File: src/rtl/alu_arbiter.sv
// alu_arbiter: two requesters share one 32-bit combinational ALU.
// Round-robin grant over valid/ready channels, registered operands, and a single
// registered response channel tagged with the requester id.
// Optional build macro ALU_ARB_STATS_EN adds saturating per-requester grant
// counters (ports gnt_cnt0/gnt_cnt1, parameter CNT_W).

// Combinational 32-bit logic ALU: op 0=AND, 1=OR, 2=XOR, 3=NOR, others give Z=0.
module alu (
  input  logic [31:0] x,
  input  logic [31:0] y,
  input  logic [3:0]  op_code,
  output logic [31:0] z,
  output logic        equal,
  output logic        overflow,
  output logic        zero
);

  // Result select by op code; flags derived from operands and result.
  always_comb begin
    // NOTE: every output of a combinational block gets a default first, so no
    // path leaves it unassigned and no latch is inferred.
    z = '0;
    case (op_code)
      4'd0:    z = x & y;
      4'd1:    z = x | y;
      4'd2:    z = x ^ y;
      4'd3:    z = ~(x | y);
      default: z = '0;
    endcase
    equal    = (x == y);
    overflow = 1'b0;  // bitwise operations cannot overflow
    zero     = (z == '0);
  end

endmodule

module alu_arbiter #(
  parameter int WIDTH = 32
`ifdef ALU_ARB_STATS_EN
  , parameter int CNT_W = 16
`endif
) (
  input  logic             clk,
  input  logic             rst_n,
  input  logic             req0_valid,
  output logic             req0_ready,
  input  logic [WIDTH-1:0] req0_x,
  input  logic [WIDTH-1:0] req0_y,
  input  logic [3:0]       req0_op,
  input  logic             req1_valid,
  output logic             req1_ready,
  input  logic [WIDTH-1:0] req1_x,
  input  logic [WIDTH-1:0] req1_y,
  input  logic [3:0]       req1_op,
  output logic             rsp_valid,
  input  logic             rsp_ready,
  output logic             rsp_id,
  output logic [WIDTH-1:0] rsp_z,
  output logic [2:0]       rsp_flags,
  output logic             busy
`ifdef ALU_ARB_STATS_EN
  , output logic [CNT_W-1:0] gnt_cnt0
  , output logic [CNT_W-1:0] gnt_cnt1
`endif
);

  typedef enum logic [1:0] {
    ST_IDLE = 2'd0,
    ST_EXEC = 2'd1,
    ST_RESP = 2'd2
  } state_t;

  state_t           state;
  logic             ptr;    // requester preferred when both are valid
  logic [WIDTH-1:0] x_q;
  logic [WIDTH-1:0] y_q;
  logic [3:0]       op_q;
  logic             id_q;
  logic             gnt0;
  logic             gnt1;
  logic [WIDTH-1:0] alu_z;
  logic             alu_eq;
  logic             alu_ov;
  logic             alu_zero;

  // Grant decision: only in IDLE and out of reset; a lone valid requester wins
  // regardless of the pointer.
  always_comb begin
    gnt0 = 1'b0;
    gnt1 = 1'b0;
    if (rst_n && state == ST_IDLE) begin
      if (req0_valid && (!req1_valid || !ptr)) begin
        gnt0 = 1'b1;
      end else if (req1_valid) begin
        gnt1 = 1'b1;
      end
    end
  end

  assign req0_ready = gnt0;
  assign req1_ready = gnt1;

  alu u_alu (
    .x        (x_q),
    .y        (y_q),
    .op_code  (op_q),
    .z        (alu_z),
    .equal    (alu_eq),
    .overflow (alu_ov),
    .zero     (alu_zero)
  );

  // Control FSM with operand capture and registered response/busy outputs.
  always_ff @(posedge clk or negedge rst_n) begin
    // NOTE: sequential state uses non-blocking assignments so every register
    // samples pre-edge values, independent of statement order.
    if (!rst_n) begin
      state     <= ST_IDLE;
      ptr       <= 1'b0;
      x_q       <= '0;
      y_q       <= '0;
      op_q      <= '0;
      id_q      <= 1'b0;
      rsp_valid <= 1'b0;
      rsp_id    <= 1'b0;
      rsp_z     <= '0;
      rsp_flags <= '0;
      busy      <= 1'b0;
    end else begin
      case (state)
        ST_IDLE: begin
          if (gnt0 || gnt1) begin
            x_q   <= gnt1 ? req1_x  : req0_x;
            y_q   <= gnt1 ? req1_y  : req0_y;
            op_q  <= gnt1 ? req1_op : req0_op;
            id_q  <= gnt1;
            ptr   <= gnt0;  // point at the requester that was not served
            busy  <= 1'b1;
            state <= ST_EXEC;
          end
        end
        ST_EXEC: begin
          rsp_z     <= alu_z;
          rsp_flags <= {alu_eq, alu_ov, alu_zero};
          rsp_id    <= id_q;
          rsp_valid <= 1'b1;
          state     <= ST_RESP;
        end
        ST_RESP: begin
          if (rsp_ready) begin
            rsp_valid <= 1'b0;
            busy      <= 1'b0;
            state     <= ST_IDLE;
          end
        end
        default: begin
          rsp_valid <= 1'b0;
          busy      <= 1'b0;
          state     <= ST_IDLE;
        end
      endcase
    end
  end

`ifdef ALU_ARB_STATS_EN
  // Saturating grant counters, one step per accept handshake.
  always_ff @(posedge clk or negedge rst_n) begin
    if (!rst_n) begin
      gnt_cnt0 <= '0;
      gnt_cnt1 <= '0;
    end else begin
      if (gnt0 && gnt_cnt0 != '1) gnt_cnt0 <= gnt_cnt0 + 1'b1;
      if (gnt1 && gnt_cnt1 != '1) gnt_cnt1 <= gnt_cnt1 + 1'b1;
    end
  end
`endif

endmodule
File: config.mk
export PLATFORM = asap7
export DESIGN_NAME = alu_arbiter
export DESIGN_NICKNAME = d
export VERILOG_FILES = /design/src/rtl/alu_arbiter.sv
export SDC_FILE = /design/constraint.sdc
export NUM_CORES = 1
export LEC_CHECK = 0
export BUFFER_PORTS_ARGS = -buffer_cell BUFx4_ASAP7_75t_R
export CORE_UTILIZATION = 30
export CORNER = TC
export DETAILED_ROUTE_END_ITERATION = 8
export PLACE_DENSITY_LB_ADDON = 0.08
export SLEW_MARGIN = 40
export SYNTH_ARGS = -nofsm -noshare
export SYNTH_HDL_FRONTEND = slang
export SYNTH_SLANG_ARGS = --single-unit
File: constraint.sdc
# times in ps, capacitances in fF
create_clock -name clk -period 430 [get_ports clk]
set_clock_uncertainty 5 [all_clocks]
set_input_delay 43 -clock clk [delete_from_list [all_inputs] [get_ports clk]]
set_output_delay 43 -clock clk [all_outputs]
set_load 2 [all_outputs]
File: asap7_excerpts/config.mk
# From asap7/config.mk (excerpt)
# A value set with ?= is a default, which the design's own settings replace.
export DONT_USE_CELLS          = *x1p*_ASAP7* *xp*_ASAP7*
export DONT_USE_CELLS          += SDF* ICG*
export IO_PLACER_H             ?= M4
export IO_PLACER_V             ?= M5
export PLACE_DENSITY ?= 0.60
export MIN_ROUTING_LAYER       ?= M2
export MIN_CLK_ROUTING_LAYER   ?= M4
export MAX_ROUTING_LAYER       ?= M7
File: asap7_excerpts/tech.lef
# From asap7/lef/asap7_tech_1x_201209.lef (excerpt)
LAYER M1
  TYPE ROUTING ;
  DIRECTION VERTICAL ;
  PITCH 0.036 ;
  WIDTH 0.018 ;
END M1
LAYER M2
  TYPE ROUTING ;
  DIRECTION HORIZONTAL ;
  WIDTH 0.018 ;
  PITCH 0.045 0.036 ;
END M2
LAYER M3
  TYPE ROUTING ;
  DIRECTION VERTICAL ;
  PITCH 0.036 ;
  WIDTH 0.018 ;
END M3
LAYER M4
  TYPE ROUTING ;
  DIRECTION HORIZONTAL ;
  PITCH 0.048 ;
  WIDTH 0.024 ;
END M4
LAYER M5
  TYPE ROUTING ;
  DIRECTION VERTICAL ;
  PITCH 0.048 ;
  WIDTH 0.024 ;
END M5
LAYER M6
  TYPE ROUTING ;
  DIRECTION HORIZONTAL ;
  PITCH 0.064 ;
  WIDTH 0.032 ;
END M6
LAYER M7
  TYPE ROUTING ;
  DIRECTION VERTICAL ;
  PITCH 0.064 ;
  WIDTH 0.032 ;
  TYPE ROUTING ;
  DIRECTION VERTICAL ;
END M7
# From asap7/lef/asap7sc7p5t_28_R_1x_220121a.lef (excerpt)
SITE asap7sc7p5t
  CLASS CORE ;
  SIZE 0.054 BY 0.270 ;
END asap7sc7p5t
File: asap7_excerpts/setRC.tcl
# From asap7/setRC.tcl (excerpt)
# kohm/um and fF/um, for estimates until the routed wires are extracted.
set_layer_rc -layer M2 -resistance 4.62311E-02 -capacitance 1.84542E-01
set_layer_rc -layer M3 -resistance 3.63251E-02 -capacitance 1.53955E-01
set_layer_rc -layer M4 -resistance 2.03083E-02 -capacitance 1.89434E-01
set_layer_rc -layer M5 -resistance 1.93005E-02 -capacitance 1.71593E-01
set_layer_rc -layer M6 -resistance 1.18619E-02 -capacitance 1.76146E-01
set_layer_rc -layer M7 -resistance 1.25311E-02 -capacitance 1.47030E-01
set_wire_rc -signal -resistance 3.23151E-02 -capacitance 1.73323E-01
set_wire_rc -clock -resistance 5.13971E-02 -capacitance 1.44549E-01
File: asap7_excerpts/cells.lib
/* Excerpt of the cell library that the flow read, with its values unchanged. Cells: for some kinds
   of gate, the type with the most total area after synthesis (run 1). It also covers part of the
   worst setup path after synthesis (run 1). Some of that path's arcs have their delay table, with
   only the index points near the path's slews and loads. Of an arc's conditions, only those that
   set its delay on the path are kept. Units and nominal conditions, the same in each file, are
   given once. Everything else is left out. */
/* asap7/lib/NLDM/asap7sc7p5t_AO_RVT_TT_nldm_211120.lib.gz */
library (asap7sc7p5t_AO_RVT_TT_nldm_211120) {
  delay_model : table_lookup;
  capacitive_load_unit (1,ff);
  leakage_power_unit : "1pW";
  time_unit : "1ps";
  voltage_unit : "1V";
  nom_temperature : 25;
  nom_voltage : 0.7;
  operating_conditions (PVT_0P7V_25C) {
    process : 1;
    temperature : 25;
    voltage : 0.7;
  }
  cell (AO221x1_ASAP7_75t_R) {
    area : 0.1458;
    leakage_power () {
      value : 116.07;
    }
    pin (Y) {
      direction : output;
      function : "(A1 * A2) + (B1 * B2) + (C)";
    }
    pin (A1) {
      direction : input;
      capacitance : 0.47191;
      rise_capacitance : 0.464921;
      fall_capacitance : 0.47191;
    }
    pin (A2) {
      direction : input;
      capacitance : 0.437606;
      rise_capacitance : 0.435392;
      fall_capacitance : 0.437606;
    }
    pin (B1) {
      direction : input;
      capacitance : 0.517836;
      rise_capacitance : 0.517645;
      fall_capacitance : 0.517836;
    }
    pin (B2) {
      direction : input;
      capacitance : 0.484954;
      rise_capacitance : 0.484954;
      fall_capacitance : 0.479405;
    }
    pin (C) {
      direction : input;
      capacitance : 0.481658;
      rise_capacitance : 0.475252;
      fall_capacitance : 0.481658;
    }
  }
}
/* asap7/lib/NLDM/asap7sc7p5t_OA_RVT_TT_nldm_211120.lib.gz */
library (asap7sc7p5t_OA_RVT_TT_nldm_211120) {
  lu_table_template (delay_template_7x7_x1) {
    variable_1 : input_net_transition;
    variable_2 : total_output_net_capacitance;
  }
  cell (OAI21x1_ASAP7_75t_R) {
    area : 0.11664;
    pin (Y) {
      direction : output;
      function : "(!A1 * !A2) + (!B)";
      timing () {
        related_pin : "B";
        timing_sense : negative_unate;
        timing_type : combinational;
        when : "(!A1 * A2)";
        cell_rise (delay_template_7x7_x1) {
          index_1 ("20, 40");
          index_2 ("0.72, 1.44");
          values ( \
            "10.0604, 12.2765", \
            "13.3827, 16.5399" \
          );
        }
      }
    }
    pin (A1) {
      direction : input;
      capacitance : 1.1124;
      rise_capacitance : 1.1124;
      fall_capacitance : 1.09705;
    }
    pin (A2) {
      direction : input;
      capacitance : 0.952497;
      rise_capacitance : 0.952497;
      fall_capacitance : 0.952422;
    }
    pin (B) {
      direction : input;
      capacitance : 1.25069;
      rise_capacitance : 1.24855;
      fall_capacitance : 1.25069;
    }
  }
}
/* asap7/lib/NLDM/asap7sc7p5t_SEQ_RVT_TT_nldm_220123.lib */
library (asap7sc7p5t_SEQ_RVT_TT_nldm_220123) {
  lu_table_template (delay_template_7x7) {
    variable_1 : input_net_transition;
    variable_2 : total_output_net_capacitance;
  }
  cell (DFFASRHQNx1_ASAP7_75t_R) {
    area : 0.37908;
    leakage_power () {
      value : 288.555;
    }
    pin (QN) {
      direction : output;
      function : "IQN";
      timing () {
        related_pin : "CLK";
        timing_sense : non_unate;
        timing_type : rising_edge;
        cell_fall (delay_template_7x7) {
          index_1 ("5, 10, 20");
          index_2 ("2.88, 5.76");
          values ( \
            "67.2161, 80.6453", \
            "68.9454, 82.3745", \
            "72.3062, 85.7377" \
          );
        }
      }
    }
    pin (CLK) {
      direction : input;
      capacitance : 0.462899;
      rise_capacitance : 0.462899;
      fall_capacitance : 0.461096;
    }
    pin (D) {
      direction : input;
      capacitance : 0.561679;
      rise_capacitance : 0.561679;
      fall_capacitance : 0.558755;
    }
    pin (RESETN) {
      direction : input;
      capacitance : 0.73979;
      rise_capacitance : 0.73979;
      fall_capacitance : 0.737324;
    }
    pin (SETN) {
      direction : input;
      capacitance : 1.07945;
      rise_capacitance : 1.07724;
      fall_capacitance : 1.07945;
    }
    ff (IQN,IQNN) {
      clear : "!SETN";
      clocked_on : "CLK";
      next_state : "!D";
      preset : "!RESETN";
    }
  }
}
/* asap7/lib/NLDM/asap7sc7p5t_SIMPLE_RVT_TT_nldm_211120.lib.gz */
library (asap7sc7p5t_SIMPLE_RVT_TT_nldm_211120) {
  lu_table_template (delay_template_7x7_x1) {
    variable_1 : input_net_transition;
    variable_2 : total_output_net_capacitance;
  }
  cell (NAND2x1_ASAP7_75t_R) {
    area : 0.08748;
    leakage_power () {
      value : 91.2355;
    }
    pin (Y) {
      direction : output;
      function : "(!A) + (!B)";
    }
    pin (A) {
      direction : input;
      capacitance : 0.990183;
      rise_capacitance : 0.990183;
      fall_capacitance : 0.953971;
    }
    pin (B) {
      direction : input;
      capacitance : 0.990331;
      rise_capacitance : 0.988843;
      fall_capacitance : 0.990331;
    }
  }
  cell (NOR2x1_ASAP7_75t_R) {
    area : 0.08748;
    leakage_power () {
      value : 82.0628;
    }
    pin (Y) {
      direction : output;
      function : "(!A * !B)";
    }
    pin (A) {
      direction : input;
      capacitance : 1.00136;
      rise_capacitance : 0.963743;
      fall_capacitance : 1.00136;
    }
    pin (B) {
      direction : input;
      capacitance : 1.01718;
      rise_capacitance : 1.01718;
      fall_capacitance : 1.01471;
    }
  }
  cell (OR4x1_ASAP7_75t_R) {
    area : 0.10206;
    pin (Y) {
      direction : output;
      function : "(A) + (B) + (C) + (D)";
      timing () {
        related_pin : "D";
        timing_sense : positive_unate;
        timing_type : combinational;
        cell_fall (delay_template_7x7_x1) {
          index_1 ("5, 10");
          index_2 ("0.72, 1.44");
          values ( \
            "36.674, 40.7448", \
            "37.6846, 41.7428" \
          );
        }
      }
    }
    pin (A) {
      direction : input;
      capacitance : 0.596175;
      rise_capacitance : 0.596175;
      fall_capacitance : 0.592498;
    }
    pin (B) {
      direction : input;
      capacitance : 0.551855;
      rise_capacitance : 0.541074;
      fall_capacitance : 0.551855;
    }
    pin (C) {
      direction : input;
      capacitance : 0.547777;
      rise_capacitance : 0.537029;
      fall_capacitance : 0.547777;
    }
    pin (D) {
      direction : input;
      capacitance : 0.567232;
      rise_capacitance : 0.554792;
      fall_capacitance : 0.567232;
    }
  }
  cell (OR5x1_ASAP7_75t_R) {
    area : 0.11664;
    pin (Y) {
      direction : output;
      function : "(A) + (B) + (C) + (D) + (E)";
      timing () {
        related_pin : "A";
        timing_sense : positive_unate;
        timing_type : combinational;
        cell_fall (delay_template_7x7_x1) {
          index_1 ("5, 10, 20, 40");
          index_2 ("0.72, 1.44");
          values ( \
            "36.8071, 41.353", \
            "37.5952, 42.1319", \
            "39.6662, 44.2094", \
            "45.0645, 49.4377" \
          );
        }
      }
      timing () {
        related_pin : "E";
        timing_sense : positive_unate;
        timing_type : combinational;
        cell_fall (delay_template_7x7_x1) {
          index_1 ("10, 20");
          index_2 ("0.72, 1.44");
          values ( \
            "46.5301, 51.051", \
            "48.4148, 52.9409" \
          );
        }
      }
    }
    pin (A) {
      direction : input;
      capacitance : 0.516661;
      rise_capacitance : 0.516661;
      fall_capacitance : 0.515297;
    }
    pin (B) {
      direction : input;
      capacitance : 0.469667;
      rise_capacitance : 0.458156;
      fall_capacitance : 0.469667;
    }
    pin (C) {
      direction : input;
      capacitance : 0.468006;
      rise_capacitance : 0.456165;
      fall_capacitance : 0.468006;
    }
    pin (D) {
      direction : input;
      capacitance : 0.468636;
      rise_capacitance : 0.457041;
      fall_capacitance : 0.468636;
    }
    pin (E) {
      direction : input;
      capacitance : 0.505944;
      rise_capacitance : 0.493509;
      fall_capacitance : 0.505944;
    }
  }
  cell (XOR2x2_ASAP7_75t_R) {
    area : 0.16038;
    leakage_power () {
      value : 239.295;
    }
    pin (Y) {
      direction : output;
      function : "(A * !B) + (!A * B)";
      timing () {
        related_pin : "A";
        timing_sense : positive_unate;
        timing_type : combinational;
        when : "!B";
        cell_fall (delay_template_7x7_x1) {
          index_1 ("40, 80, 160");
          index_2 ("1.44, 2.88, 5.76");
          values ( \
            "37.2892, 40.904, 46.8308", \
            "47.2866, 51.0769, 57.1851", \
            "60.94, 65.0795, 71.4726" \
          );
        }
      }
    }
    pin (A) {
      direction : input;
      capacitance : 0.920837;
      rise_capacitance : 0.839147;
      fall_capacitance : 0.920837;
    }
    pin (B) {
      direction : input;
      capacitance : 0.972031;
      rise_capacitance : 0.972031;
      fall_capacitance : 0.964337;
    }
  }
}
== Yosys cells after proc, flatten, opt, wreduce, memory -nomap -nowiden ==
Index checks and enable logic that the tools add are counted.
Storage, ports and cells
  flip-flop bits (word level): 109
  latch bits: 0
  memory bits (writable): 0
  memory bits (read-only): 0
  input bits: 141
  output and inout bits: 40
  logic and storage cells: 54
  memories: 0
Operators by class
  $add $sub $neg: 0
  multiply operators: 0
  div/mod/pow operators: 0
  order comparisons: 0
  eq/ne operators: 8
  shift-type cells: 0
  muxes and demuxes: 16
  bitwise gates (word level): 6
  reductions and logical operators: 13
Operators with widths (count)
  $pmux 32 s4: 1
  $mux 32: 2
  $and 32x32->32: 1
  $eq 32x32->1: 1
  $logic_not 32->1: 1
  $not 32->32: 1
  $or 32x32->32: 1
  $xor 32x32->32: 1
  $eq 4x2->1 const B: 2
  $mux 1: 7
  $pmux 1 s3: 2
  $pmux 2 s3: 1
  $reduce_and 2->1: 3
  $eq 4x1->1 const B: 1
  $logic_not 4->1: 1
  $mux 2: 2
  $mux 4: 1
  $reduce_and 3->1: 1
  $eq 2x1->1 const B: 1
  $eq 2x2->1 const B: 1
  $logic_and 1x1->1: 2
  $logic_not 1->1: 2
  $logic_not 2->1: 1
  $logic_or 1x1->1: 2
  3 further kinds: 4

== Longest topological paths before layout ==
Gate-level depths: netlist (run 1).
  word-level depth: 8
  depth in mapped cells: 9
  gate-level depth less buffers: 7

== Modules after synthesis ==
A second synthesis (run 1) with hierarchy kept.
Second synthesis, totals
  cells, all modules: 672
  area, all modules: 97.846 µm²
Modules (own cells, without submodules)
  alu_arbiter: instances 1, cells an instance 410, area each 68.861 µm², sequential area each 41.699 µm²
  alu: instances 1, cells an instance 262, area each 28.985 µm², sequential area each 0.000 µm²

== Least setup slack after synthesis (run 1) ==
No wires, ideal clock.
  kind: reg2reg
  start point: reg y_q[6]
  end point: reg rsp_flags[2]
  setup time: 26.9 ps
  arrival time: 290.3 ps
  required time: 398.1 ps
  slack: 107.8 ps
  stages on the path, launching flop included: 7
  clock period less this slack: 322.2 ps
  cell sequence: DFFASRHQNx1 -> XOR2x2 -> OR4x1 -> OR5x1 -> OR5x1 -> OR5x1 -> OAI21x1
On the way
  word-level cells in the longest chain between the ends: 1
Ends and longest elaborated chain
  start, declared: line 76  | logic [WIDTH-1:0] y_q;
  start signal, assigned: line 134  | y_q <= gnt1 ? req1_y : req0_y;
  $eq 32x32->1: line 30  | equal = (x == y);
  end signal, assigned: line 144  | rsp_flags <= {alu_eq, alu_ov, alu_zero};
  end, declared: line 59  | output logic [2:0] rsp_flags,
No other way between the ends.
A chain may end at the register's enable or synchronous reset.

== Worst setup path after layout (run 1) ==
  start point: reg state[1]
  end point: out req1_ready
On the way
  word-level cells in the longest chain between the ends: 3
Ends and longest elaborated chain
  start, declared: line 73  | state_t state;
  start signal, assigned: line 118  | state <= ST_IDLE;
  start signal, assigned: line 139  | state <= ST_EXEC;
  start signal, assigned: line 147  | state <= ST_RESP;
  $logic_not 2->1: line 91  | if (rst_n && state == ST_IDLE) begin
  $logic_and 1x1->1: line 91
  $mux 1: line 91
  end, declared: line 51  | output logic req1_ready,
No other way between the ends.

== Use of the excerpt's cells after synthesis (run 1) ==
Instances and area
  DFFASRHQNx1: count 109, total area 41.320 µm²
  AO221x1: count 80, total area 11.664 µm²
  XOR2x2: count 55, total area 8.821 µm²
  NOR2x1: count 78, total area 6.823 µm²
  NAND2x1: count 54, total area 4.724 µm²
  OR4x1: count 6, total area 0.612 µm²
  OAI21x1: count 5, total area 0.583 µm²
  OR5x1: count 5, total area 0.583 µm²
  other types (22): count 290, total area 25.413 µm²
  all cells: count 682, total area 100.544 µm²

== Cell delays on the worst setup path before layout (run 1) ==
No wires, ideal clock.
Launch
  kind: reg2reg
  clock arrival at the launching flip-flop: 0.0 ps
Arcs
  DFFASRHQNx1: arc CLK->QN, edge in and out rise->fall, input slew 0.0 ps, output load 4.56 fF, cell delay 73.3 ps, arrival at the output 73.3 ps
  XOR2x2: arc A->Y, edge in and out fall->fall, input slew 48.8 ps, output load 0.57 fF, cell delay 37.3 ps, arrival at the output 110.6 ps
  OR4x1: arc D->Y, edge in and out fall->fall, input slew 9.8 ps, output load 0.51 fF, cell delay 36.4 ps, arrival at the output 147.0 ps
  OR5x1: arc E->Y, edge in and out fall->fall, input slew 12.5 ps, output load 0.52 fF, cell delay 45.7 ps, arrival at the output 192.8 ps
  OR5x1: arc A->Y, edge in and out fall->fall, input slew 14.6 ps, output load 0.51 fF, cell delay 37.2 ps, arrival at the output 230.0 ps
  OR5x1: arc E->Y, edge in and out fall->fall, input slew 14.6 ps, output load 1.25 fF, cell delay 50.7 ps, arrival at the output 280.7 ps
  OAI21x1: arc B->Y, edge in and out fall->rise, input slew 20.2 ps, output load 0.56 fF, cell delay 9.6 ps, arrival at the output 290.3 ps
End of the path
  arrival time: 290.3 ps
  required time: 398.1 ps
  slack: 107.8 ps

==> results.json, run 1 <==
{
  "numPortBuffers": 179,
  "clock_tree_from_tritoncts": "done",
  "critical_path.top_delay_family": "buffers and inverters",
  "number_of_nets_in_the_finished_design": 1211,
  "cts.htree.levels": 3,
  "crit_type": "flip-flop to output pin",
  "cts-root-buf": "BUFx4_ASAP7_75t_R",
  "synthesized_instance_count": 682,
  "synth_ff_type": "DFFASRHQNx1_ASAP7_75t_R",
  "synthesis.area_um2": 101,
  "power.net_switching_uw": 841,
  "core_region_area_um2": 330,
  "synth.ff_latch_count": 109,
  "post_cts_clock_slew_at_the_launch_and_capture_registers_of_the_worst_setup_and_hold_paths_ps": 31,
  "design.portCount": 181,
  "vdd.ir_drop.worst_mv": 3.07,
  "maxSlewHeadroom": 0.484,
  "p_comb_frac": 0.615,
  "crit_arrival_ps": 348,
  "intPower_uw": 1310,
  "global_route_overflow": 0,
  "max_clock_freq_mhz": 2530,
  "tritoncts.num_buffers": 9,
  "placement_rows": 67,
  "ff_latch_area_um2": 41.3,
  "total_grt_usage": 0.0785,
  "pwr-share-seq": 0.311,
  "finalWirelength_um": 2670,
  "effective_utilization_at_floorplan": 0.305,
  "number_of_clock_sinks": 109,
  "post-route-util": 0.413,
  "setup_viol": 0,
  "m4RoutedLength_um": 260,
  "layout-drive-gt1-share": 0.461,
  "number_of_nets_with_antenna_violations_after_routing": 0,
  "worstReg2RegStart": "op_q[0]$_DFFE_PN0P_",
  "endpoint_kind": "output pin",
  "detailedPlacementHpwl_um": 1960,
  "final.setup.tns_ps": 0,
  "first_pass_iters": 6,
  "synth_cell_types": 30,
  "cap_viol_max_count": 0,
  "die_height_um": 20.3,
  "flow.area_growth_from_synthesis_pct": 35.7,
  "switching_share": 0.390,
  "postPlaceCellArea_um2": 124,
  "final.fill_count": 1732,
  "async_reset_ff_frac": 1.00,
  "worstHoldPathType": "primary input to asynchronous set/reset pin",
  "antennaDiodeCount": 0,
  "grt_setup_unrepaired": "false",
  "number_of_global_route_vias_before_repair": 7288,
  "worst-endpoint-required_ps": 382,
  "outcome": "complete, no violations",
  "slowest_delay_ps": 77,
  "post_synth.cell_area_avg_um2": 0.147,
  "remaining_drc_errors": 0,
  "routedLengthm2_um": 1220,
  "timing.critical_path.cells": "AND3x1 > NAND2x1 > AOI21x1 > BUFx3 > BUFx16f > BUFx12f > BUFx4",
  "worst_pin_slew_ps": 165,
  "min_period_over_period": 0.921,
  "dr_total_vias": 8007,
  "wire_length_of_the_first_global_routing_pass_um": 4010,
  "detailedRoute.firstIterationViolations": 305,
  "maximum_number_of_pins_on_one_net_before_global_route_repair": 70,
  "place_congestion": 0.540,
  "final-max-slew-violation-count": 0,
  "synth-seq-area-share": 0.411,
  "worstSkewPairLatency_ps": 70,
  "cp-start-kind": "flip-flop",
  "ys_warn_count": 1,
  "postLayoutCellArea_um2": 136,
  "p_per_area_nw_per_um2": 15800,
  "p_leak_uw": 0.0967,
  "dr_wl_m3_um": 1110,
  "total_die_area_um2": 412,
  "timing.final.hold_violations": 0,
  "worstSetupStartpoint": "state[1]$_DFFE_PN0P_",
  "critical_path.n_buffers_inverters": 4,
  "maximum_buffer_depth_of_the_clock_tree": 2,
  "avgViaCountPerCell": 6.63,
  "crit_path_max_fanout": 30,
  "final_period_minus_worst_setup_slack_ps": 396,
  "die_width_um": 20.3,
  "postCtsResizedCells": 0,
  "routed_wire_length_per_instance_um": 2.21,
  "crit_slowest_cell": "DFFASRHQNx1_ASAP7_75t_R",
  "multi_input_comb_area_um2": 51.7,
  "power_share_of_the_clock_group": 0.073
}
-- cell usage after synthesis (all sizes together), types with 3 or more instances --
library cell / number / share of area
OA21: 19 / 0.019
AO21: 48 / 0.042
INV: 50 / 0.022
NOR2: 78 / 0.068
OR5: 5 / 0.0058
DFFASRHQN: 109 / 0.41
MAJ: 32 / 0.042
AOI21: 3 / 0.0035
OR3: 6 / 0.0052
AND4: 3 / 0.0030
OR4: 6 / 0.0061
BUF: 65 / 0.052
AO221: 80 / 0.12
NAND2: 56 / 0.050
OA211: 20 / 0.023
OAI21: 5 / 0.0058
AND2: 17 / 0.015
AND3: 18 / 0.016
XOR2: 55 / 0.088
-- final timing paths --
kind / end / slack [ps] / cells past startpoint
min in group clk: state[1]$_DFFE_PN0P_ / 10 / 4
worst max register to register: rsp_flags[0]$_DFFE_PN0P_ / 56 / 8
worst min-delay path: x_q[1]$_DFFE_PN0P_ / 1 / 2
max in group asynchronous: y_q[16]$_DFFE_PN0P_ / 269 / 3
worst min register to register: rsp_z[19]$_DFFE_PN0P_ / 50 / 1
worst max-delay path: req1_ready / 34 / 7
-- what timing repair did --
| action | in CTS | in global routing |
|---|---|---|
| hold endpoints to repair | 69 | 1 |
| hold buffers | 137 | 1 |
| setup buffers | 0 | 0 |
| endpoints found under the setup margin | 0 | 0 |
-- worst register-to-register path: cells and delay by family, from the launching register on --
kind | cells | stage delay, ps
fa+ha+maj | 1 | 38
flops | 1 | 63
compound gates | 2 | 69
buf+inv | 2 | 116
simple gates | 3 | 66
-- layout make-up --
type                       instances  area share
sequential                       109       0.303
tie                              110      0.0353
multi-input combinational        456       0.379
clock inverter                     3     0.00171
inverter                          50      0.0160
tap                              134      0.0286
timing repair buffer             334       0.227
clock buffer                      11     0.00973
-- layout by cell type (no fill, tap or decap), types with 2 or more instances in the layout --
cell / n
BUFx4_ASAP7_75t_R: 188
BUFx2_ASAP7_75t_R: 138
DFFASRHQNx1_ASAP7_75t_R: 109
TIEHIx1_ASAP7_75t_R: 109
AO221x1_ASAP7_75t_R: 80
NOR2x1_ASAP7_75t_R: 78
XOR2x2_ASAP7_75t_R: 55
NAND2x1_ASAP7_75t_R: 54
INVx1_ASAP7_75t_R: 50
AO21x1_ASAP7_75t_R: 48
MAJx2_ASAP7_75t_R: 32
OA211x2_ASAP7_75t_R: 20
OA21x2_ASAP7_75t_R: 19
AND3x1_ASAP7_75t_R: 18
AND2x2_ASAP7_75t_R: 17
BUFx3_ASAP7_75t_R: 9
OR4x1_ASAP7_75t_R: 6
OR3x1_ASAP7_75t_R: 6
OAI21x1_ASAP7_75t_R: 5
OR5x1_ASAP7_75t_R: 5
AOI21x1_ASAP7_75t_R: 3
AND4x1_ASAP7_75t_R: 3
BUFx10_ASAP7_75t_R: 3
BUFx6f_ASAP7_75t_R: 3
NAND2x2_ASAP7_75t_R: 2
INVx3_ASAP7_75t_R: 2
BUFx16f_ASAP7_75t_R: 2
BUFx12f_ASAP7_75t_R: 2
-- registers in the layout, indices dropped and copies added, names as in the netlist --
register	count
busy	1
rsp_z	32
ptr	1
rsp_flags	2
rsp_valid	1
id_q	1
x_q	32
rsp_id	1
state	2
op_q	4
y_q	32
-- power by group through the flow --
stage	combinational (µW)	clock, µW	sequential [µW]
final	1330	158	671
after global placement	1200	0	681
after floorplan	1090	0	605
after detailed placement	1200	0	683
after global routing	1400	171	686
after CTS	1330	164	673
-- cells by family after synthesis --
kind of cell / after synthesis / synth area share
AND/OR/NAND/NOR: 192 / 0.172
AO/OA/AOI/OAI: 177 / 0.213
buffers and inverters: 115 / 0.0741
flip-flops: 109 / 0.411
XOR/XNOR: 55 / 0.0877
adder cells (fa/ha/maj): 32 / 0.0418
other: 2 / 0.000870
-- stage by stage --
step | setup WS (ps) | hold slack [ps] | instances | power [µW]
6_report | 34.0 | 1.08 | 1207 | 2150
4_1_cts | 14.1 | 0.832 | 1204 | 2170
5_1_grt | 15.3 | 3.68 | 1207 | 2250
3_5_place_dp | 63.4 | 51.9 | 1053 | 1890
3_3_place_gp | 63.7 | 51.5 | 1051 | 1880
2_1_floorplan | 108 | 16.8 | 790 | 1690
-- metal layers --
metal / GRT usage / share of wire
M4: 0.0305 / 0.097
M7: 0 / 0
M3: 0.134 / 0.42
M5: 0.0184 / 0.029
M6: 0 / 0
M2: 0.205 / 0.46
Note: power is estimated with default switching activity, not from simulation.
==> run 2: changes to the inputs <==
Clock period 430 ps to 350 ps, I/O delays scaled along.
==> results.json, run 2 (same netlist as run 1, synthesis figures left out) <==
{
  "die_height_um": 20.3,
  "final.hold.worst_slack_ps": 5.14,
  "vdd.ir_drop.worst_mv": 4.17,
  "post-route-util": 0.433,
  "pnr_total_power_uw": 2770,
  "cp-start-kind": "flip-flop",
  "worst-endpoint-required_ps": 397,
  "total_die_area_um2": 412,
  "p_per_area_nw_per_um2": 19400,
  "number_of_clock_sinks": 109,
  "dp_cells": 1075,
  "worstSkewPairLatency_ps": 71,
  "maximum_buffer_depth_of_the_clock_tree": 2,
  "tritoncts.num_buffers": 9,
  "endpoint_kind": "flip-flop",
  "number_of_nets_in_the_finished_design": 1291,
  "remaining_drc_errors": 0,
  "p_leak_uw": 0.103,
  "max_clock_freq_mhz": 2910,
  "numPortBuffers": 179,
  "effective_utilization_at_floorplan": 0.305,
  "grt_setup_unrepaired": "true",
  "placement_rows": 67,
  "timing.final.hold_violations": 0,
  "number_of_global_route_vias_before_repair": 7411,
  "design.portCount": 181,
  "routed_wire_length_per_instance_um": 2.17,
  "outcome": "complete, no violations",
  "min_period_over_period": 0.981,
  "final.fill_count": 1729,
  "final_cell_mix": "188 x BUFx4_ASAP7_75t_R, 188 x BUFx2_ASAP7_75t_R, 109 x DFFASRHQNx1_ASAP7_75t_R, 109 x TIEHIx1_ASAP7_75t_R, 80 x AO221x1_ASAP7_75t_R",
  "setup_viol": 0,
  "avgViaCountPerCell": 6.52,
  "first_pass_iters": 4,
  "layoutNonFillerInstCount": 1289,
  "cap_viol_max_count": 0,
  "antennaDiodeCount": 0,
  "cts.htree.levels": 3,
  "number_of_nets_with_antenna_violations_after_routing": 0,
  "post_cts_clock_slew_at_the_launch_and_capture_registers_of_the_worst_setup_and_hold_paths_ps": 32,
  "crit_path_max_fanout": 20,
  "cts-root-buf": "BUFx4_ASAP7_75t_R",
  "global_route_overflow": 0,
  "worst_pin_slew_ps": 157,
  "final_period_minus_worst_setup_slack_ps": 343,
  "dr_total_vias": 8407,
  "worstHoldPathType": "primary input to flip-flop",
  "wire_length_of_the_first_global_routing_pass_um": 4130,
  "die_width_um": 20.3,
  "layout-drive-gt1-share": 0.500,
  "clock_tree_from_tritoncts": "done",
  "finalWirelength_um": 2800,
  "core_region_area_um2": 330,
  "postLayoutCellArea_um2": 143,
  "crit_type": "flip-flop to flip-flop",
  "flow.area_growth_from_synthesis_pct": 42.0,
  "biggestRegsByFlops": "rsp_z x32, x_q x32, y_q x32",
  "detailedPlacementHpwl_um": 2000,
  "detailedRoute.firstIterationViolations": 304,
  "postPlaceCellArea_um2": 126,
  "place_congestion": 0.559,
  "crit_arrival_ps": 391,
  "total_grt_usage": 0.0810,
  "maxSlewHeadroom": 0.509,
  "final-max-slew-violation-count": 0,
  "maximum_number_of_pins_on_one_net_before_global_route_repair": 72
}
run 2: changes by cell type in the layout (fill, tap and decap cells not counted), sizes merged:
cell,change
BUF,+83
INV,-1
run 2: power breakdown:
part           leakage, µW  switching (µW)  total [µW]  internal, µW
combinational       0.0829             717        1760          1050
clock              0.00229             121         211          90.3
sequential          0.0182             225         799           574
total                0.103            1060        2770          1710
run 2: layer usage:
| layer | routed length, µm | GRT usage | part of all wire |
|---|---|---|---|
| M7 | 0 | 0 | 0 |
| M6 | 0 | 0 | 0 |
| M5 | 89 | 0.0239 | 0.032 |
| M4 | 230 | 0.0262 | 0.082 |
| M3 | 1160 | 0.135 | 0.41 |
| M2 | 1320 | 0.216 | 0.47 |
run 2: layout make-up:
cell class | instances | area, µm² | area share
clock buffers | 14 | 1.68 | 0.0117
clock inverters | 2 | 0.146 | 0.00102
inverters | 50 | 2.19 | 0.0153
multi-input cells | 456 | 51.7 | 0.362
flip-flops and latches | 109 | 41.3 | 0.289
well taps | 134 | 3.91 | 0.0274
tie cells | 110 | 4.81 | 0.0337
repair buffers | 414 | 37.1 | 0.260
run 2: worst paths after layout:
path / cells past startpoint / from / endpoint / slack [ps]
worst max-delay path: 8 / op_q[0]$_DFFE_PN0P_ / rsp_flags[0]$_DFFE_PN0P_ / 7
worst min-delay path: 3 / req1_y[1] / y_q[1]$_DFFE_PN0P_ / 5
worst max register to register: 8 / op_q[0]$_DFFE_PN0P_ / rsp_flags[0]$_DFFE_PN0P_ / 7
worst min register to register: 1 / rsp_z[30]$_DFFE_PN0P_ / rsp_z[30]$_DFFE_PN0P_ / 50
max in group asynchronous: 3 / rst_n / y_q[8]$_DFFE_PN0P_ / 279
min in group asynchronous: 3 / rst_n / ptr$_DFFE_PN0P_ / 11
run 2: worst max-delay path, stage by stage (launching register included):
cell	delay, ps
DFFASRHQNx1_ASAP7_75t_R	80
BUFx6f_ASAP7_75t_R	33
BUFx12f_ASAP7_75t_R	26
XOR2x2_ASAP7_75t_R	30
NAND2x1_ASAP7_75t_R	10
AO221x1_ASAP7_75t_R	36
AND5x1_ASAP7_75t_R	43
AND4x1_ASAP7_75t_R	31
AO32x2_ASAP7_75t_R	28
run 2: timing repair:
| item | CTS | global route |
|---|---|---|
| pin swaps | 0 | 13 |
| setup endpoints to repair | 2 | 2 |
| gates cloned | 0 | 2 |
| resized for setup | 2 | 9 |
| setup buffers | 1 | 9 |
| endpoints found under the hold margin | 71 | 52 |
| hold buffers | 142 | 44 |
run 2: stage by stage:
stage	setup TNS, ps	setup slack, ps
3_3_place_gp	0	8.66
6_report	0	6.58
3_5_place_dp	0	8.88
2_1_floorplan	0	27.8
5_1_grt	-2.50	-2.50
4_1_cts	0	4.06
==> run 3: changes to the inputs <==
Settings changed: ABC_AREA set to 1.
==> results.json, run 3 <==
{
  "outcome": "complete, no violations",
  "crit_path_capture": "req0_ready",
  "synth-adder-area-share": 0,
  "pwr-share-seq": 0.301,
  "synth_most_common_cell": "INVx1_ASAP7_75t_R",
  "worst-endpoint-required_ps": 310,
  "crit_arrival_ps": 293,
  "layout-drive-gt1-share": 0.391,
  "worstRegToRegCells": 10,
  "crit_type": "flip-flop to output pin",
  "p_per_area_nw_per_um2": 17600,
  "p_leak_uw": 0.105,
  "synthDominantAreaCellType": "DFFASRHQNx1_ASAP7_75t_R",
  "min_period_over_period": 0.951,
  "crit_path_max_fanout": 35,
  "synth_cell_types": 32,
  "cap_viol_max_count": 0,
  "timing.final.hold_violations": 0,
  "async_reset_ff_frac": 1.00,
  "detailedRoute.firstIterationViolations": 236,
  "number_of_nets_in_the_finished_design": 1374,
  "dominant_combinational_cell_family_by_area_after_synthesis": "simple AND/OR/NAND/NOR gates",
  "intPower_uw": 1380,
  "synth-seq-area-share": 0.390,
  "dr_wl_m3_um": 1340,
  "maxSlewHeadroom": 0.623,
  "p_comb_frac": 0.615,
  "die_width_um": 20.8,
  "worst_pin_slew_ps": 121,
  "cp-start-kind": "flip-flop",
  "post_synth.cell_area_avg_um2": 0.131,
  "pnr_total_power_uw": 2550,
  "max_clock_freq_mhz": 3000,
  "synthesized_instance_count": 809,
  "power.net_switching_uw": 1170,
  "synth_ff_type": "DFFASRHQNx1_ASAP7_75t_R",
  "setup_viol": 0,
  "number_of_clock_sinks": 109,
  "flow.area_growth_from_synthesis_pct": 36.8,
  "synth-compound-area-share": 0.209,
  "routedLengthm2_um": 1200,
  "place_congestion": 0.536,
  "grt_util_m3": 0.153,
  "cts.htree.levels": 3,
  "synth.ff_latch_count": 109,
  "global_route_overflow": 0,
  "detailedPlacementHpwl_um": 2130,
  "finalWirelength_um": 2830,
  "yosys-top-cells-area": "DFFASRHQNx1_ASAP7_75t_R 39%, NOR2x1_ASAP7_75t_R 10%, AO221x1_ASAP7_75t_R 9.4%",
  "final_common_cell": "BUFx4_ASAP7_75t_R",
  "core_region_area_um2": 349,
  "m4RoutedLength_um": 167,
  "final.fill_count": 1870,
  "layoutNonFillerInstCount": 1376,
  "tritoncts.num_buffers": 9,
  "post_synth_and_or_nand_nor_area_fraction": 0.283,
  "cts-root-buf": "BUFx4_ASAP7_75t_R",
  "endpoint_kind": "output pin",
  "die_height_um": 20.8,
  "use_m4": 0.0206,
  "total_grt_usage": 0.0788,
  "hold_crit_start": "rsp_ready",
  "switching_share": 0.458,
  "grt-busiest-layer": "M2",
  "maximum_number_of_pins_on_one_net_before_global_route_repair": 73,
  "first_pass_iters": 6,
  "rr_endpoint": "rsp_flags[0]$_DFFE_PN0P_",
  "power_share_of_the_clock_group": 0.084,
  "biggestRegsByFlops": "rsp_z x32, x_q x32, y_q x32",
  "numPortBuffers": 179,
  "final_period_minus_worst_setup_slack_ps": 333,
  "routed_wire_length_per_instance_um": 2.06,
  "antennaDiodeCount": 0,
  "worstReg2RegStart": "op_q[0]$_DFFE_PN0P_",
  "worstSetupStartpoint": "state[0]$_DFFE_PN0P_",
  "remaining_drc_errors": 0,
  "synthXorXnorAreaFrac": 0.0288,
  "vdd.ir_drop.worst_mv": 3.84,
  "dr_total_vias": 8506,
  "final-max-slew-violation-count": 0,
  "final_cell_mix": "188 x BUFx4_ASAP7_75t_R, 142 x BUFx2_ASAP7_75t_R, 127 x INVx1_ASAP7_75t_R, 124 x NOR2x1_ASAP7_75t_R",
  "dp_cells": 1218,
  "worstSkewPairLatency_ps": 71,
  "clock_tree_from_tritoncts": "done",
  "worstHoldPathType": "primary input to flip-flop",
  "post_cts_clock_slew_at_the_launch_and_capture_registers_of_the_worst_setup_and_hold_paths_ps": 32,
  "placement_rows": 69,
  "wire_length_of_the_first_global_routing_pass_um": 4280,
  "yosys-top-cells-count": "128 x INVx1_ASAP7_75t_R, 124 x NOR2x1_ASAP7_75t_R, 109 x DFFASRHQNx1_ASAP7_75t_R",
  "effective_utilization_at_floorplan": 0.303,
  "synthesis.area_um2": 106,
  "ys_warn_count": 1,
  "grt_setup_unrepaired": "false",
  "number_of_global_route_vias_before_repair": 8049,
  "m2_layer_usage_reported_by_global_route": 0.189,
  "design.portCount": 181,
  "total_die_area_um2": 432,
  "number_of_nets_with_antenna_violations_after_routing": 0,
  "final.setup.tns_ps": 0,
  "synth_largest_type_area_fraction": 0.390,
  "maximum_buffer_depth_of_the_clock_tree": 2,
  "setup.reg_to_reg.worst_slack_ps": 21,
  "avgViaCountPerCell": 6.18
}
[run 3: worst max-delay path, stage by stage (launching register included)]
cell and delay (ps):
DFFASRHQNx1_ASAP7_75t_R 65, INVx1_ASAP7_75t_R 21, OR3x2_ASAP7_75t_R 47, NOR2x1_ASAP7_75t_R 21, BUFx12_ASAP7_75t_R 34, BUFx4_ASAP7_75t_R 31
[run 3: power by group through the flow]
stage,registers [µW],clock network (µW),logic [µW]
floorplan,754,0,1210
global placement,780,0,1500
detailed placement,781,0,1500
CTS,769,218,1550
global route,782,228,1660
finish,766,214,1570
[run 3: layout make-up]
cell class                      instances  area, µm²  share of cell area
Timing Repair Buffer                  345       32.0               0.221
Sequential cell                       109       41.3               0.285
Clock buffer                           13       1.47              0.0102
Inverter                              131       5.82              0.0401
Multi-Input combinational cell        527       55.2               0.381
Tie cell                              110       4.81              0.0332
Clock inverter                          3      0.321             0.00221
Tap cell                              138       4.02              0.0278
[run 3: logic make-up after synthesis]
group,after synthesis
DFF,109
and+or+nand+nor,327
AOI/OAI and AO/OA,181
xor gates and xnor gates,19
other,2
buffers and inverters,171
[run 3: repair_timing]
action / CTS / global route
endpoints found under the hold margin: 85 / 38
endpoints found under the setup margin: 2 / 2
pin swaps: 0 / 0
cloned: 0 / 1
gates resized for setup: 6 / 2
setup buffers: 0 / 1
hold buffers: 89 / 51
[run 3: per-stage QoR]
step	hold slack (ps)	setup WS [ps]	util	area [µm²]
after floorplan	8.84	32.3	-	111
final	2.42	17.1	0.415	145
after CTS	0.0125	1.04	0.404	141
after global routing	-0.556	0.864	0.415	145
after detailed placement	29.1	22.4	0.380	133
after global placement	29.3	26.9	0.377	132
[run 3: how the worst min path moves through the flow]
stage / to / depth (start not counted)
6_report: state[1]$_DFFE_PN0P_ / 4
3_5_place_dp: x_q[13]$_DFFE_PN0P_ / 1
2_1_floorplan: busy$_DFFE_PN0P_ / 0
4_1_cts: x_q[30]$_DFFE_PN0P_ / 3
5_1_grt: y_q[5]$_DFFE_PN0P_ / 3
3_3_place_gp: x_q[13]$_DFFE_PN0P_ / 1
[run 3: routing by layer]
metal	part of all wire	up-vias
M7	0	-
M6	0	0
M5	0.043	0
M4	0.059	109
M3	0.47	379
M2	0.42	4662
M1	-	3356
